File: src/rtl/group_scheduler.sv
// Instruction-group sequencer for the opx multiplexer: FETCH/EXEC phases plus interrupt entry and debug halt.
// Optional EXEC watchdog compiled in with GROUP_SCHED_WATCHDOG_EN.
module group_scheduler #(
    parameter int unsigned INT_CYCLES      = 2,
    parameter int unsigned MAX_EXEC_CYCLES = 15
) (
    input  logic       CLK,
    input  logic       RESET_N,
    input  logic [2:0] FETCH_GROUP,
    input  logic       INSTR_VALID,
    input  logic       INSTR_DONE,
    input  logic       INT_EN,
    input  logic       INT_REQ,
    input  logic       DEBUG_REQ,
    input  logic       DEBUG_STEP,
    output logic [2:0] INSTRUCTION_GROUP,
    output logic       INT_ACK,
    output logic       DEBUG_ACK,
    output logic       HALTED,
    output logic       FAULT
);

    localparam logic [2:0] GROUPX_SYS = 3'd0;
    localparam logic [2:0] GROUPX_ALU = 3'd1;
    localparam logic [2:0] GROUPX_JMP = 3'd2;
    localparam logic [2:0] GROUPX_LDS = 3'd3;
    localparam logic [2:0] GROUPX_DBG = 3'd4;

    if (INT_CYCLES < 1 || INT_CYCLES > 15) begin : g_bad_int_cycles
        $error("group_scheduler: INT_CYCLES must be 1..15");
    end
    if (MAX_EXEC_CYCLES < 1 || MAX_EXEC_CYCLES > 255) begin : g_bad_max_exec
        $error("group_scheduler: MAX_EXEC_CYCLES must be 1..255");
    end

    typedef enum logic [1:0] {
        ST_FETCH    = 2'd0,
        ST_EXEC     = 2'd1,
        ST_INT      = 2'd2,
        ST_DBG_HALT = 2'd3
    } state_t;

    state_t     r_state;
    state_t     w_state_nxt;
    logic [2:0] r_group;
    logic [2:0] w_group_nxt;
    logic [2:0] w_fetch_map;
    logic       r_step;
    logic       w_step_nxt;
    logic [3:0] r_int_cnt;
    logic [3:0] w_int_cnt_nxt;
    logic       r_int_ack;
    logic       r_dbg_ack;
    logic       w_natural_done;
    logic       w_wd_expire;
    logic       w_done;

    // Handshakes are level based: INT_REQ is held by the requester until INT_ACK is seen,
    // DEBUG_REQ is held for as long as the halt is wanted and DEBUG_ACK/HALTED answer it.
    assign w_fetch_map    = (FETCH_GROUP < GROUPX_DBG) ? FETCH_GROUP : GROUPX_SYS;
    assign w_natural_done = INSTR_DONE || (r_group == GROUPX_SYS);
    assign w_done         = w_natural_done || w_wd_expire;

`ifdef GROUP_SCHED_WATCHDOG_EN
    logic [7:0] r_wd_cnt;
    logic       r_fault;

    assign w_wd_expire = (r_state == ST_EXEC) && !w_natural_done
                         && (r_wd_cnt == 8'(MAX_EXEC_CYCLES - 1));

    // Only FETCH leads into EXEC, so clearing while in FETCH is the entry clear.
    always_ff @(posedge CLK or negedge RESET_N) begin
        if (!RESET_N) begin
            r_wd_cnt <= 8'd0;
            r_fault  <= 1'b0;
        end else begin
            if (r_state == ST_FETCH) begin
                r_wd_cnt <= 8'd0;
            end else if (r_state == ST_EXEC) begin
                r_wd_cnt <= r_wd_cnt + 8'd1;
            end
            if (w_wd_expire) begin
                r_fault <= 1'b1;
            end
        end
    end

    assign FAULT = r_fault;
`else
    assign w_wd_expire = 1'b0;
    assign FAULT       = 1'b0;
`endif

    always_comb begin
        w_state_nxt   = r_state;
        w_group_nxt   = r_group;
        w_step_nxt    = r_step;
        w_int_cnt_nxt = r_int_cnt;
        case (r_state)
            ST_FETCH: begin
                w_group_nxt = GROUPX_SYS;
                if (INSTR_VALID) begin
                    w_state_nxt = ST_EXEC;
                    w_group_nxt = w_fetch_map;
                end
            end
            ST_EXEC: begin
                if (w_done) begin
                    if (r_step || DEBUG_REQ) begin
                        w_state_nxt = ST_DBG_HALT;
                        w_group_nxt = GROUPX_DBG;
                        w_step_nxt  = 1'b0;
                    end else if (INT_REQ && INT_EN) begin
                        w_state_nxt   = ST_INT;
                        w_group_nxt   = GROUPX_SYS;
                        w_int_cnt_nxt = 4'd0;
                    end else begin
                        w_state_nxt = ST_FETCH;
                        w_group_nxt = GROUPX_SYS;
                    end
                end
            end
            ST_INT: begin
                w_group_nxt = GROUPX_SYS;
                if (r_int_cnt == 4'(INT_CYCLES - 1)) begin
                    w_state_nxt   = ST_FETCH;
                    w_int_cnt_nxt = 4'd0;
                end else begin
                    w_int_cnt_nxt = r_int_cnt + 4'd1;
                end
            end
            ST_DBG_HALT: begin
                w_group_nxt = GROUPX_DBG;
                // A step wins over a simultaneous resume so the core re-halts after one instruction.
                if (DEBUG_STEP) begin
                    w_step_nxt  = 1'b1;
                    w_state_nxt = ST_FETCH;
                    w_group_nxt = GROUPX_SYS;
                end else if (!DEBUG_REQ) begin
                    w_state_nxt = ST_FETCH;
                    w_group_nxt = GROUPX_SYS;
                end
            end
            default: begin
                w_state_nxt = ST_FETCH;
                w_group_nxt = GROUPX_SYS;
            end
        endcase
    end

    always_ff @(posedge CLK or negedge RESET_N) begin
        if (!RESET_N) begin
            r_state   <= ST_FETCH;
            r_group   <= GROUPX_SYS;
            r_step    <= 1'b0;
            r_int_cnt <= 4'd0;
            r_int_ack <= 1'b0;
            r_dbg_ack <= 1'b0;
        end else begin
            r_state   <= w_state_nxt;
            r_group   <= w_group_nxt;
            r_step    <= w_step_nxt;
            r_int_cnt <= w_int_cnt_nxt;
            r_int_ack <= (w_state_nxt == ST_INT);
            r_dbg_ack <= (w_state_nxt == ST_DBG_HALT);
        end
    end

    assign INSTRUCTION_GROUP = r_group;
    assign INT_ACK           = r_int_ack;
    assign DEBUG_ACK         = r_dbg_ack;
    assign HALTED            = r_dbg_ack;

endmodule

File: config.mk
export PLATFORM = asap7
export DESIGN_NAME = group_scheduler
export DESIGN_NICKNAME = d
export VERILOG_FILES = /design/src/rtl/group_scheduler.sv
export SDC_FILE = /design/constraint.sdc
export NUM_CORES = 1
export LEC_CHECK = 0
export ABC_AREA = 1
export BUFFER_PORTS_ARGS = -buffer_cell BUFx2_ASAP7_75t_R
export CAP_MARGIN = 30
export CELL_PAD_IN_SITES_DETAIL_PLACEMENT = 1
export CELL_PAD_IN_SITES_GLOBAL_PLACEMENT = 1
export CORE_MARGIN = 2
export CORE_UTILIZATION = 42
export CORNER = WC
export DETAILED_ROUTE_END_ITERATION = 10
export PLACE_DENSITY = 0.85
export SLEW_MARGIN = 10
export SYNTH_ARGS = -nofsm -noshare
export SYNTH_HDL_FRONTEND = slang
export SYNTH_SLANG_ARGS = --single-unit
File: constraint.sdc
# times in ps, capacitances in fF
create_clock -name CLK -period 420 [get_ports CLK]
set_clock_uncertainty 5 [all_clocks]
set_input_delay 42 -clock CLK [delete_from_list [all_inputs] [get_ports CLK]]
set_output_delay 42 -clock CLK [all_outputs]
set_load 1 [all_outputs]
---- Word level (Yosys, flattened, before mapping) ----
Cells that the tools add are included.
storage, ports and cells
  bits in registers ....................... 12
  latch bits .............................. 0
  memory bits (writable) .................. 0
  memory bits (read-only) ................. 0
  logic and storage cells ................. 52
  memories ................................ 0
operators by class
  add/sub/neg operators ................... 1
  multipliers ............................. 0
  div/mod/pow operators ................... 0
  $lt $le $gt $ge ......................... 1
  eq/ne operators ......................... 11
  shift-type cells ........................ 0
  multiplexer cells ....................... 24
  bitwise logic cells ..................... 0
  reduce and logical (&&, ||, !) cells .... 9
operators by type and width
  operator             number
  $mux 3               6
  $mux 4               4
  $mux 2               7
  $pmux 3 s4           1
  $ne 2x2->1 const B   5
  $eq 2x2->1 const B   4
  $pmux 2 s4           1
  $pmux 4 s2           1
  $reduce_and 4->1     2
  $add 4x1->4 const B  1
  $eq 4x1->1 const B   1
  $reduce_bool 2->1    2
  $logic_not 3->1      1
  $lt 3x3->1 const B   1
  $mux 1               3
  $eq 2x1->1 const B   1
  $logic_not 2->1      1
  $logic_or 1x1->1     2
  $pmux 1 s2           1
  $logic_and 1x1->1    1

---- Longest topological paths before layout ----
Gate-level depths: netlist of run 1.
  word-level depth ........................ 6
  depth in mapped cells ................... 7
  gate-level depth less buffers ........... 7

---- Least setup slack after synthesis of run 1 ----
Ideal clock, no wire load.
  path type ............................... register -> register
  start point ............................. reg r_state[0]
  end point ............................... reg r_int_cnt[3]
  arrival time ............................ 272.1 ps
  required time ........................... 378.7 ps
  path slack .............................. 106.6 ps
  cell stages (with the launch flop) ...... 8
  path buffers ............................ 0
  clock period less this slack ............ 313.4 ps
  cell sequence ........................... DFFASRHQNx1 -> INVx4 -> NAND2x2 -> NOR2x2 -> INVx2 -> NAND2x2 -> OAI21x1 -> NAND2x1
between the ends
  longest elaborated chain between the ends .. 3
  elaborated cells between the ends (all ways) .. 8
ends and longest elaborated chain
  element                                                    RTL line  RTL
  from (decl)                                                43        state_t r_state;
  from (signal assigned)                                     160       r_state <= w_state_nxt;
  $eq 2x1->1 or $eq 2x2->1 (tied branches)                   99        case (r_state)
  $ne 2x2->1 (no line) or $reduce_bool 2->1 (tied branches)  -
  $reduce_and 4->1 (no line)                                 -
  to (signal assigned)                                       163       r_int_cnt <= w_int_cnt_nxt;
  to (decl)                                                  50        logic [3:0] r_int_cnt;
Parallel ways exist; a longest one is shown, timed or not.
A chain may end at the register's enable or synchronous reset.

---- Worst setup path after layout of run 1 ----
  start point ............................. reg r_state[0]
  end point ............................... reg r_state[1]
between the ends
  longest elaborated chain between the ends .. 2
  elaborated cells between the ends (all ways) .. 5
ends and longest elaborated chain
  element                             RTL line  RTL
  $eq 2x2->1 (tied with other cells)  99
  $pmux 2 s4 *                        99
  via w_state_nxt[1]                  44        state_t w_state_nxt;
Mark *: on every way through the listed nets, which the timed path passes. The rest lies on a longest branch.

==> results of run 1 <==
## through the flow
| stage | hold slack, ps | total power [mW] | utilization | cell area (um2) |
|---|---|---|---|---|
| 2_1_floorplan | 8.752 | 0.1206 | - | 12.20 |
| 3_3_place_gp | 50.15 | 0.1319 | 0.5666 | 14.27 |
| 3_5_place_dp | 50.52 | 0.1345 | 0.5666 | 14.27 |
| 4_1_cts | 0.4544 | 0.1487 | 0.5810 | 14.64 |
| 5_1_grt | 2.850 | 0.1545 | 0.5868 | 14.78 |
| 6_report | 5.280 | 0.1470 | 0.5868 | 14.78 |
## power groups by stage
stage	Sequential, mW	Combinational [mW]	Clock (mW)
2_1_floorplan	0.0498	0.0708	0
3_3_place_gp	0.0508	0.0811	0
3_5_place_dp	0.0515	0.0830	0
4_1_cts	0.0509	0.0834	0.0144
5_1_grt	0.0515	0.0877	0.0153
6_report	0.0506	0.0824	0.0139
## metal layers
layer	part of all wire	up-vias
M7	0	-
M6	0	0
M5	0.053	0
M4	0.079	16
M3	0.49	41
M2	0.37	425
M1	-	320
## worst register-to-register path: cells and delay by family, from the launching register on
kind / cells / stage delay, ps
flops: 1 / 120
buf+inv: 3 / 79
simple gates: 3 / 79
compound gates: 1 / 22
## registers in the layout, summed over array words and instances, names as in the netlist
signal             flops
INSTRUCTION_GROUP      3
DEBUG_ACK              1
r_int_cnt              4
r_step                 1
INT_ACK                1
r_state                2
## cell families after synthesis
kind of cell / count (synthesis) / synth area share
and+or+nand+nor: 34 / 0.3246
other: 2 / 0.007463
AOI/OAI and AO/OA: 18 / 0.1766
DFF: 12 / 0.3881
buffers and inverters: 24 / 0.1032
## synthesized netlist by cell type
library cell | count | area share
AND2x2 | 1 | 0.0075
TIEHIx1 | 1 | 0.0037
INVx2 | 4 | 0.020
AO22x2 | 2 | 0.025
NAND3x1 | 3 | 0.041
NOR2x1 | 6 | 0.045
DFFASRHQNx1 | 12 | 0.39
OAI21x1 | 12 | 0.12
INVx4 | 1 | 0.0075
OR3x1 | 1 | 0.0075
INVx1 | 17 | 0.063
BUFx2 | 2 | 0.012
NAND3x2 | 1 | 0.025
TIELOx1 | 1 | 0.0037
NOR2x2 | 4 | 0.050
NAND2x2 | 3 | 0.037
NAND2x1 | 14 | 0.10
AND3x1 | 1 | 0.0075
AO21x1 | 3 | 0.022
AOI21x1 | 1 | 0.010
## what timing repair did
action,in CTS,in global routing
setup buffers,0,0
hold buffers,2,2
hold endpoints to repair,12,2
## worst paths after layout
check | startpoint | endpoint | slack (ps)
setup reg to reg | r_state[0]$_DFF_PN0_ | r_state[1]$_DFF_PN0_ | 87
hold / removal | DEBUG_STEP | r_step$_DFFE_PN0P_ | 5
max in group asynchronous | RESET_N | INSTRUCTION_GROUP[0]$_DFFE_PN0P_ | 361
hold reg to reg | r_step$_DFFE_PN0P_ | r_step$_DFFE_PN0P_ | 108
setup / recovery | r_state[0]$_DFF_PN0_ | r_state[1]$_DFF_PN0_ | 87
min in group asynchronous | RESET_N | r_int_cnt[1]$_DFFE_PN0P_ | 20
## final cells by class
type	count	share of cell area
Tap cell	36	0.07101
Clock buffer	3	0.01479
Timing Repair Buffer	20	0.09862
Tie cell	13	0.03846
Inverter	22	0.07199
Sequential cell	12	0.3077
Multi-Input combinational cell	52	0.3974
## cells in the final DEF (no fill, tap or decap), drive strengths merged, types with 2 or more instances in the layout
master and count:
BUF 23, INV 22, NAND2 17, DFFASRHQN 12, TIEHI 12, OAI21 12, NOR2 10, NAND3 4
AO21 3, AO22 2
==> results.toml, run 1 <==
[synthesis]
ys_seq_elements = 12
yosysSeqAreaShare = 0.3881
synth_cells = 90
synth.distinct_cells = 20
avgSynthCellArea_um2 = 0.1302
synth_area_um2 = 11.72
synth_warnings = 1

[clocking]
path_clk_slew_ps = 31
numCtsBuffers = 3
ctsHtreeMaxLevel = 1
clock_latency_ps = 61
cts.sinks = 12
clock-root-buffer = "BUFx2"
clock_path_buffers = 2
ctsResizeCount = 0
cts_tree = "done"

[place]
port_buffers = 16
routabilityCongestion = 0.4860
dpl.hpwl_um = 194
placed_cells = 151
place_ws_ps = 84.84

[worst_setup_path]
path_max_fanout = 4
critical_path_class = "reg2reg"
critPathCaptureType = "flop"
critPathSlowestCell = "DFFASRHQNx1"
worstPathCellList = "INVx4 > NAND2x2 > INVx2 > OAI21x1 > NOR2x1 > NOR2x1 > INVx1"
cp.depth = 7
arrival_ps = 361
required_ps = 448
slowest_delay_ps = 120
worst-r2r-cell-count = 7
startpoint_type = "flop"
crit_path_frequent_cell = "NOR2x1"
path_delay_family = "flip-flops"
crit_buf_inv = 3

[route]
num_vias = 802
drc = 0
first_iter_violations = 4
via_per_inst = 5.076
drt-wirelength-per-cell_um = 1.443
wl_um = 228
wl_m3_um = 112
wl_m4_um = 18
firstDrtPassIters = 2
wirelength_m2_um = 85
antenna_left = 0

[global_route]
track_usage = 0.03555
use_m2 = 0.07155
grt.busiest_layer = "M2"
overflow = 0
m3_usage = 0.06611
use_m4 = 0.01350
grt_max_degree = 13
first_global_vias = 792
grt_first_pass_wirelength_um = 382

[die]
dieArea_um2 = 86.17
top_level_ports = 18
dieWidth_um = 9.283
coreArea_um2 = 25.19
fp.dieH_um = 9.283
start_util = 0.4653
row_count = 18

[final_layout]
area_growth_pct = 26.12
fillers = 190
multi_input_area_um2 = 5.876
drive_above_1_share = 0.3197
fin_nets = 135
ff_latch_area_um2 = 4.549
stdcell_count = 158
num_antenna_cells = 0

[timing]
post-route-min-period_ps = 332.8
final-hold-violation-count = 0
min_period_over_period = 0.7923
fin_setup_tns_ps = 0
max-slew-margin-rel = 0.7221
clock.fmax_mhz = 3005
worst_slew_pin_slew_ps = 88.92
setup_viol = 0
rsz0062_at_grt = "no"
finalMaxSlewViolations = 0
setup_ws_ps = 87.22

[pwr]
switchingPower_uw = 70.99
power.share.switching = 0.4830
power_frac_clock = 0.095
total_leakage_power_nw = 126.8
intPower_uw = 75.85
comb_power_share = 0.561
powerDensity_mw_per_mm2 = 9941
ir_drop_mv = 3.696
p_seq_frac = 0.344

[run]
max_cap_violations = 0

[outcome]
status = "complete, no violations"

[worst_hold_path]
min-delay-path-class = "in2reg"
min_delay_path_depth = 3
Power figures use the tool's default switching activity.
==> inputs of run 2 (changes only) <==
==> constraint.sdc (replaced) <==
# times in ps, capacitances in fF
create_clock -name CLK -period 325 [get_ports CLK]
set_clock_uncertainty 5 [all_clocks]
set_input_delay 32.5 -clock CLK [delete_from_list [all_inputs] [get_ports CLK]]
set_output_delay 32.5 -clock CLK [all_outputs]
set_load 1 [all_outputs]
==> results.toml, run 2 (synthesized netlist as in run 1, its figures left out) <==
[worst_hold_path]
min-delay-path-class = "in2async"

[route]
drc = 0
num_vias = 833
firstDrtPassIters = 2
antenna_left = 0
first_iter_violations = 10
via_per_inst = 4.900
wl_um = 247
drt-wirelength-per-cell_um = 1.453

[global_route]
first_global_vias = 861
overflow = 0
grt.busiest_layer = "M2"
grt_max_degree = 13
grt_first_pass_wirelength_um = 408
track_usage = 0.03787
use_m4 = 0.01816
m3_usage = 0.06995
use_m2 = 0.07677

[timing]
post-route-min-period_ps = 321.2
fin_setup_tns_ps = 0
max-slew-margin-rel = 0.7373
setup_ws_ps = 3.775
setup_viol = 0
clock.fmax_mhz = 3113
min_period_over_period = 0.9884
rsz0062_at_grt = "yes"
finalMaxSlewViolations = 0
holdWs_ps = 8.850
final-hold-violation-count = 0
worst_slew_pin_slew_ps = 84.06

[final_layout]
final_common_cell = "BUFx2"
final_util = 0.6331
largest_reg_flops = 4
area_growth_pct = 36.07
design_area_um2 = 15.95
top_register = "r_int_cnt"
layout_common_cells = "30 x BUFx2, 17 x INVx1, 14 x NAND2x1"
fillers = 202
num_antenna_cells = 0
stdcell_count = 170
fin_nets = 146
drive_above_1_share = 0.3881

[clocking]
clock_path_buffers = 2
cts_tree = "done"
clock_latency_ps = 62
cts.sinks = 12
path_clk_slew_ps = 37
clock-root-buffer = "BUFx2"
ctsHtreeMaxLevel = 1
numCtsBuffers = 3

[pwr]
ir_drop_mv = 4.972
power_frac_clock = 0.125
finalPower_uw = 218.3
switchingPower_uw = 99.14
total_leakage_power_nw = 147.4
comb_power_share = 0.587
powerDensity_mw_per_mm2 = 13690
intPower_uw = 119.0
power.share.switching = 0.4541
p_seq_frac = 0.287

[worst_setup_path]
critPathCaptureType = "flop"
arrival_ps = 351
crit_buf_inv = 0
startpoint_type = "flop"
slowest_delay_ps = 124
path_max_fanout = 4
worstPathCellList = "NAND2x2 > NOR2x2 > NOR2x2 > NAND3x2 > NOR2x2"
worst_setup_path_startpoint = "r_state[1]$_DFF_PN0_"
critical_path_class = "reg2reg"
path_delay_family = "simple AND/OR/NAND/NOR gates"
r2r_end = "INT_ACK$_DFF_PN0_"
required_ps = 355
rrSetupSlack_ps = 4
critPathSlowestCell = "DFFASRHQNx1"
r2r_start = "r_state[1]$_DFF_PN0_"
worst-r2r-cell-count = 5
crit_path_frequent_cell = "NOR2x2"

[place]
routabilityCongestion = 0.4912
dpl.hpwl_um = 207.3
place_ws_ps = -8.568
place_area_um2 = 14.87
port_buffers = 16
placed_cells = 159

[run]
max_cap_violations = 0

[die]
start_util = 0.4653
dieArea_um2 = 86.17
dieWidth_um = 9.283
top_level_ports = 18
coreArea_um2 = 25.19
fp.dieH_um = 9.283
row_count = 18

[outcome]
status = "complete, no violations"
==> run 2: cell count changes in the layout (fill, tap and decap cells not counted) <==
cell	change
BUFx3	+3
BUFx2	+7
BUFx8	+1
INVx2	-1
INVx3	+1
NOR2x2	+1
BUFx6f	+1
NOR2x1	-1
==> run 2: cell type report <==
class                   instances  area [um2]  area share
well taps                      36       1.050     0.06581
inverters                      22       1.079     0.06764
clock buffers                   4      0.3937     0.02468
repair buffers                 31       2.377      0.1490
flip-flops and latches         12       4.549      0.2852
tie cells                      13      0.5686     0.03565
multi-input cells              52       5.934      0.3720
==> run 2: power by group through the flow <==
| stage | Sequential [mW] | Combinational (mW) | Clock, mW |
|---|---|---|---|
| 3_5_place_dp | 0.0644 | 0.119 | 0 |
| 5_1_grt | 0.0637 | 0.136 | 0.0287 |
| 6_report | 0.0627 | 0.128 | 0.0274 |
| 2_1_floorplan | 0.0644 | 0.0914 | 0 |
| 3_3_place_gp | 0.0633 | 0.117 | 0 |
| 4_1_cts | 0.0629 | 0.125 | 0.0275 |
==> run 2: metal layers <==
metal | wire [um] | vias up
M1 | - | 343
M2 | 101 | 446
M3 | 114 | 29
M4 | 14 | 15
M5 | 16 | 0
M6 | 0 | 0
M7 | 0 | -
==> run 2: worst max-delay path by stage <==
stage               depth (start not counted)                  endpoint  slack [ps]
floorplan                                   7  r_int_cnt[3]$_DFFE_PN0P_          12
global placement                            7      r_state[1]$_DFF_PN0_         0.7
detailed placement                          7      r_state[1]$_DFF_PN0_          -9
CTS                                         7      r_state[1]$_DFF_PN0_        -0.9
global route                                7  r_int_cnt[3]$_DFFE_PN0P_          -2
finish                                      5         INT_ACK$_DFF_PN0_           4
==> run 2: tightest hold or removal path, stage by stage <==
cell	delay, ps
BUFx2	19
BUFx2	23
BUFx2	52
==> run 2: repair_timing <==
| item | 4_1_cts | 5_1_grt |
|---|---|---|
| hold buffers | 5 | 0 |
| gates resized for setup | 2 | 1 |
| setup buffers | 1 | 1 |
| endpoints found under the hold margin | 15 | 0 |
| pin swaps | 0 | 2 |
| setup endpoints to repair | 6 | 6 |
==> inputs of run 3 (changes only) <==
--- a/config.mk
+++ b/config.mk
@@ -11,10 +11,10 @@
 export CELL_PAD_IN_SITES_DETAIL_PLACEMENT = 1
 export CELL_PAD_IN_SITES_GLOBAL_PLACEMENT = 1
 export CORE_MARGIN = 2
-export CORE_UTILIZATION = 42
+export CORE_UTILIZATION = 40
 export CORNER = WC
 export DETAILED_ROUTE_END_ITERATION = 10
-export PLACE_DENSITY = 0.85
+export PLACE_DENSITY = 0.82
 export SLEW_MARGIN = 10
 export SYNTH_ARGS = -nofsm -noshare
 export SYNTH_HDL_FRONTEND = slang
==> results.toml, run 3 (synthesized netlist as in run 1, its figures left out) <==
[outcome]
status = "finished, violations left"
violations = "negative setup slack"

[die]
dieArea_um2 = 88.60
fp.dieH_um = 9.413
dieWidth_um = 9.413
coreArea_um2 = 27.43
row_count = 19
start_util = 0.4274
top_level_ports = 18

[route]
antenna_left = 0
wl_um = 257
firstDrtPassIters = 2
wl_m3_um = 127
first_iter_violations = 9
wirelength_m2_um = 89
via_per_inst = 4.965
drt-wirelength-per-cell_um = 1.503
wl_m4_um = 22
num_vias = 849
drc = 0

[global_route]
first_global_vias = 881
grt_max_degree = 13
overflow = 0
track_usage = 0.03850
grt_first_pass_wirelength_um = 422

[worst_setup_path]
worst-r2r-cell-count = 7
r2r_end = "r_int_cnt[0]$_DFFE_PN0P_"
required_ps = 355
rrSetupSlack_ps = -8
startpoint_type = "flop"
arrival_ps = 362
critPathCaptureType = "flop"
r2r_start = "r_state[0]$_DFF_PN0_"
critical_path_class = "reg2reg"
path_max_fanout = 4

[final_layout]
drive_above_1_share = 0.3835
largest_reg_flops = 4
top_register = "r_int_cnt"
area_growth_pct = 35.45
num_antenna_cells = 0
fin_nets = 145
stdcell_count = 171
final_util = 0.5789
final_common_cell = "BUFx2"
layout_common_cells = "32 x BUFx2, 17 x INVx1, 14 x NAND2x1"
design_area_um2 = 15.88

[timing]
max-slew-margin-rel = 0.7324
setup_viol = 6
worst_slew_pin_slew_ps = 85.64
rsz0062_at_grt = "yes"
final-hold-violation-count = 0
post-route-min-period_ps = 332.8
clock.fmax_mhz = 3005
setup_ws_ps = -7.770
min_period_over_period = 1.024
holdWs_ps = 9.830
finalMaxSlewViolations = 0

[clocking]
ctsHtreeMaxLevel = 1
cts.sinks = 12
cts_tree = "done"
numCtsBuffers = 3
clock_path_buffers = 2
clock_latency_ps = 62
clock-root-buffer = "BUFx2"
path_clk_slew_ps = 37

[pwr]
switchingPower_uw = 98.44
power_frac_clock = 0.128
power.share.switching = 0.4604
total_leakage_power_nw = 144.6
finalPower_uw = 213.8
comb_power_share = 0.573
p_seq_frac = 0.298
ir_drop_mv = 5.141
intPower_uw = 115.2
powerDensity_mw_per_mm2 = 13470

[place]
port_buffers = 16
dpl.hpwl_um = 217.7
place_area_um2 = 14.84
routabilityCongestion = 0.4816
placed_cells = 160

[run]
max_cap_violations = 0

[worst_hold_path]
min-delay-path-class = "in2async"
-- run 3: area by class of cell --
cell class              count  area (um2)
multi-input cells          52       5.934
fillers                   228       11.55
inverters                  22       1.064
clock buffers               4      0.3937
well taps                  38       1.108
flip-flops and latches     12       4.549
repair buffers             30       2.260
tie cells                  13      0.5686
-- run 3: power groups by stage --
stage / clock (mW) / sequential [mW] / combinational [mW]
2_1_floorplan: 0 / 0.0644 / 0.0914
3_3_place_gp: 0 / 0.0638 / 0.114
3_5_place_dp: 0 / 0.0648 / 0.117
4_1_cts: 0.0278 / 0.0638 / 0.124
5_1_grt: 0.0290 / 0.0648 / 0.129
6_report: 0.0274 / 0.0638 / 0.123
-- run 3: critical path, stage by stage (launching register included) --
cell and delay, ps:
DFFASRHQNx1 122, INVx4 27, NAND2x2 29, NOR2x2 30
INVx2 19, NAND2x2 28, OAI21x1 22, NAND2x1 20
-- run 3: per-stage QoR --
step                setup TNS, ps  worst slack (ps)
detailed placement         -21.06            -8.760
finish                     -23.47            -7.770
global route               -81.89            -16.07
floorplan                       0             11.62
CTS                        -6.768            -2.783
global placement          -0.2506           -0.2506
-- run 3: worst max-delay path by stage --
stage,from,to,slack [ps],depth (start not counted)
detailed placement,r_state[0]$_DFF_PN0_,r_state[1]$_DFF_PN0_,-9,7
floorplan,r_state[0]$_DFF_PN0_,r_int_cnt[3]$_DFFE_PN0P_,12,7
finish,r_state[0]$_DFF_PN0_,r_int_cnt[0]$_DFFE_PN0P_,-8,7
global placement,r_state[0]$_DFF_PN0_,r_state[1]$_DFF_PN0_,-0.3,7
CTS,r_state[0]$_DFF_PN0_,r_int_cnt[3]$_DFFE_PN0P_,-3,7
global route,r_state[0]$_DFF_PN0_,r_int_cnt[0]$_DFFE_PN0P_,-16,7
-- run 3: repair_timing --
action / CTS / global route
setup buffers: 2 / 0
endpoints found under the setup margin: 6 / 7
endpoints found under the hold margin: 15 / 0
pin swaps: 0 / 3
resized for setup: 0 / 1
hold buffers: 5 / 0
-- run 3: routing by layer --
layer	share of wire	vias up	GRT usage
M2	0.35	461	0.06699
M7	0	-	0
M3	0.49	33	0.07967
M6	0	0	0
M1	-	341	-
M4	0.086	14	0.02020
M5	0.066	0	0.02092
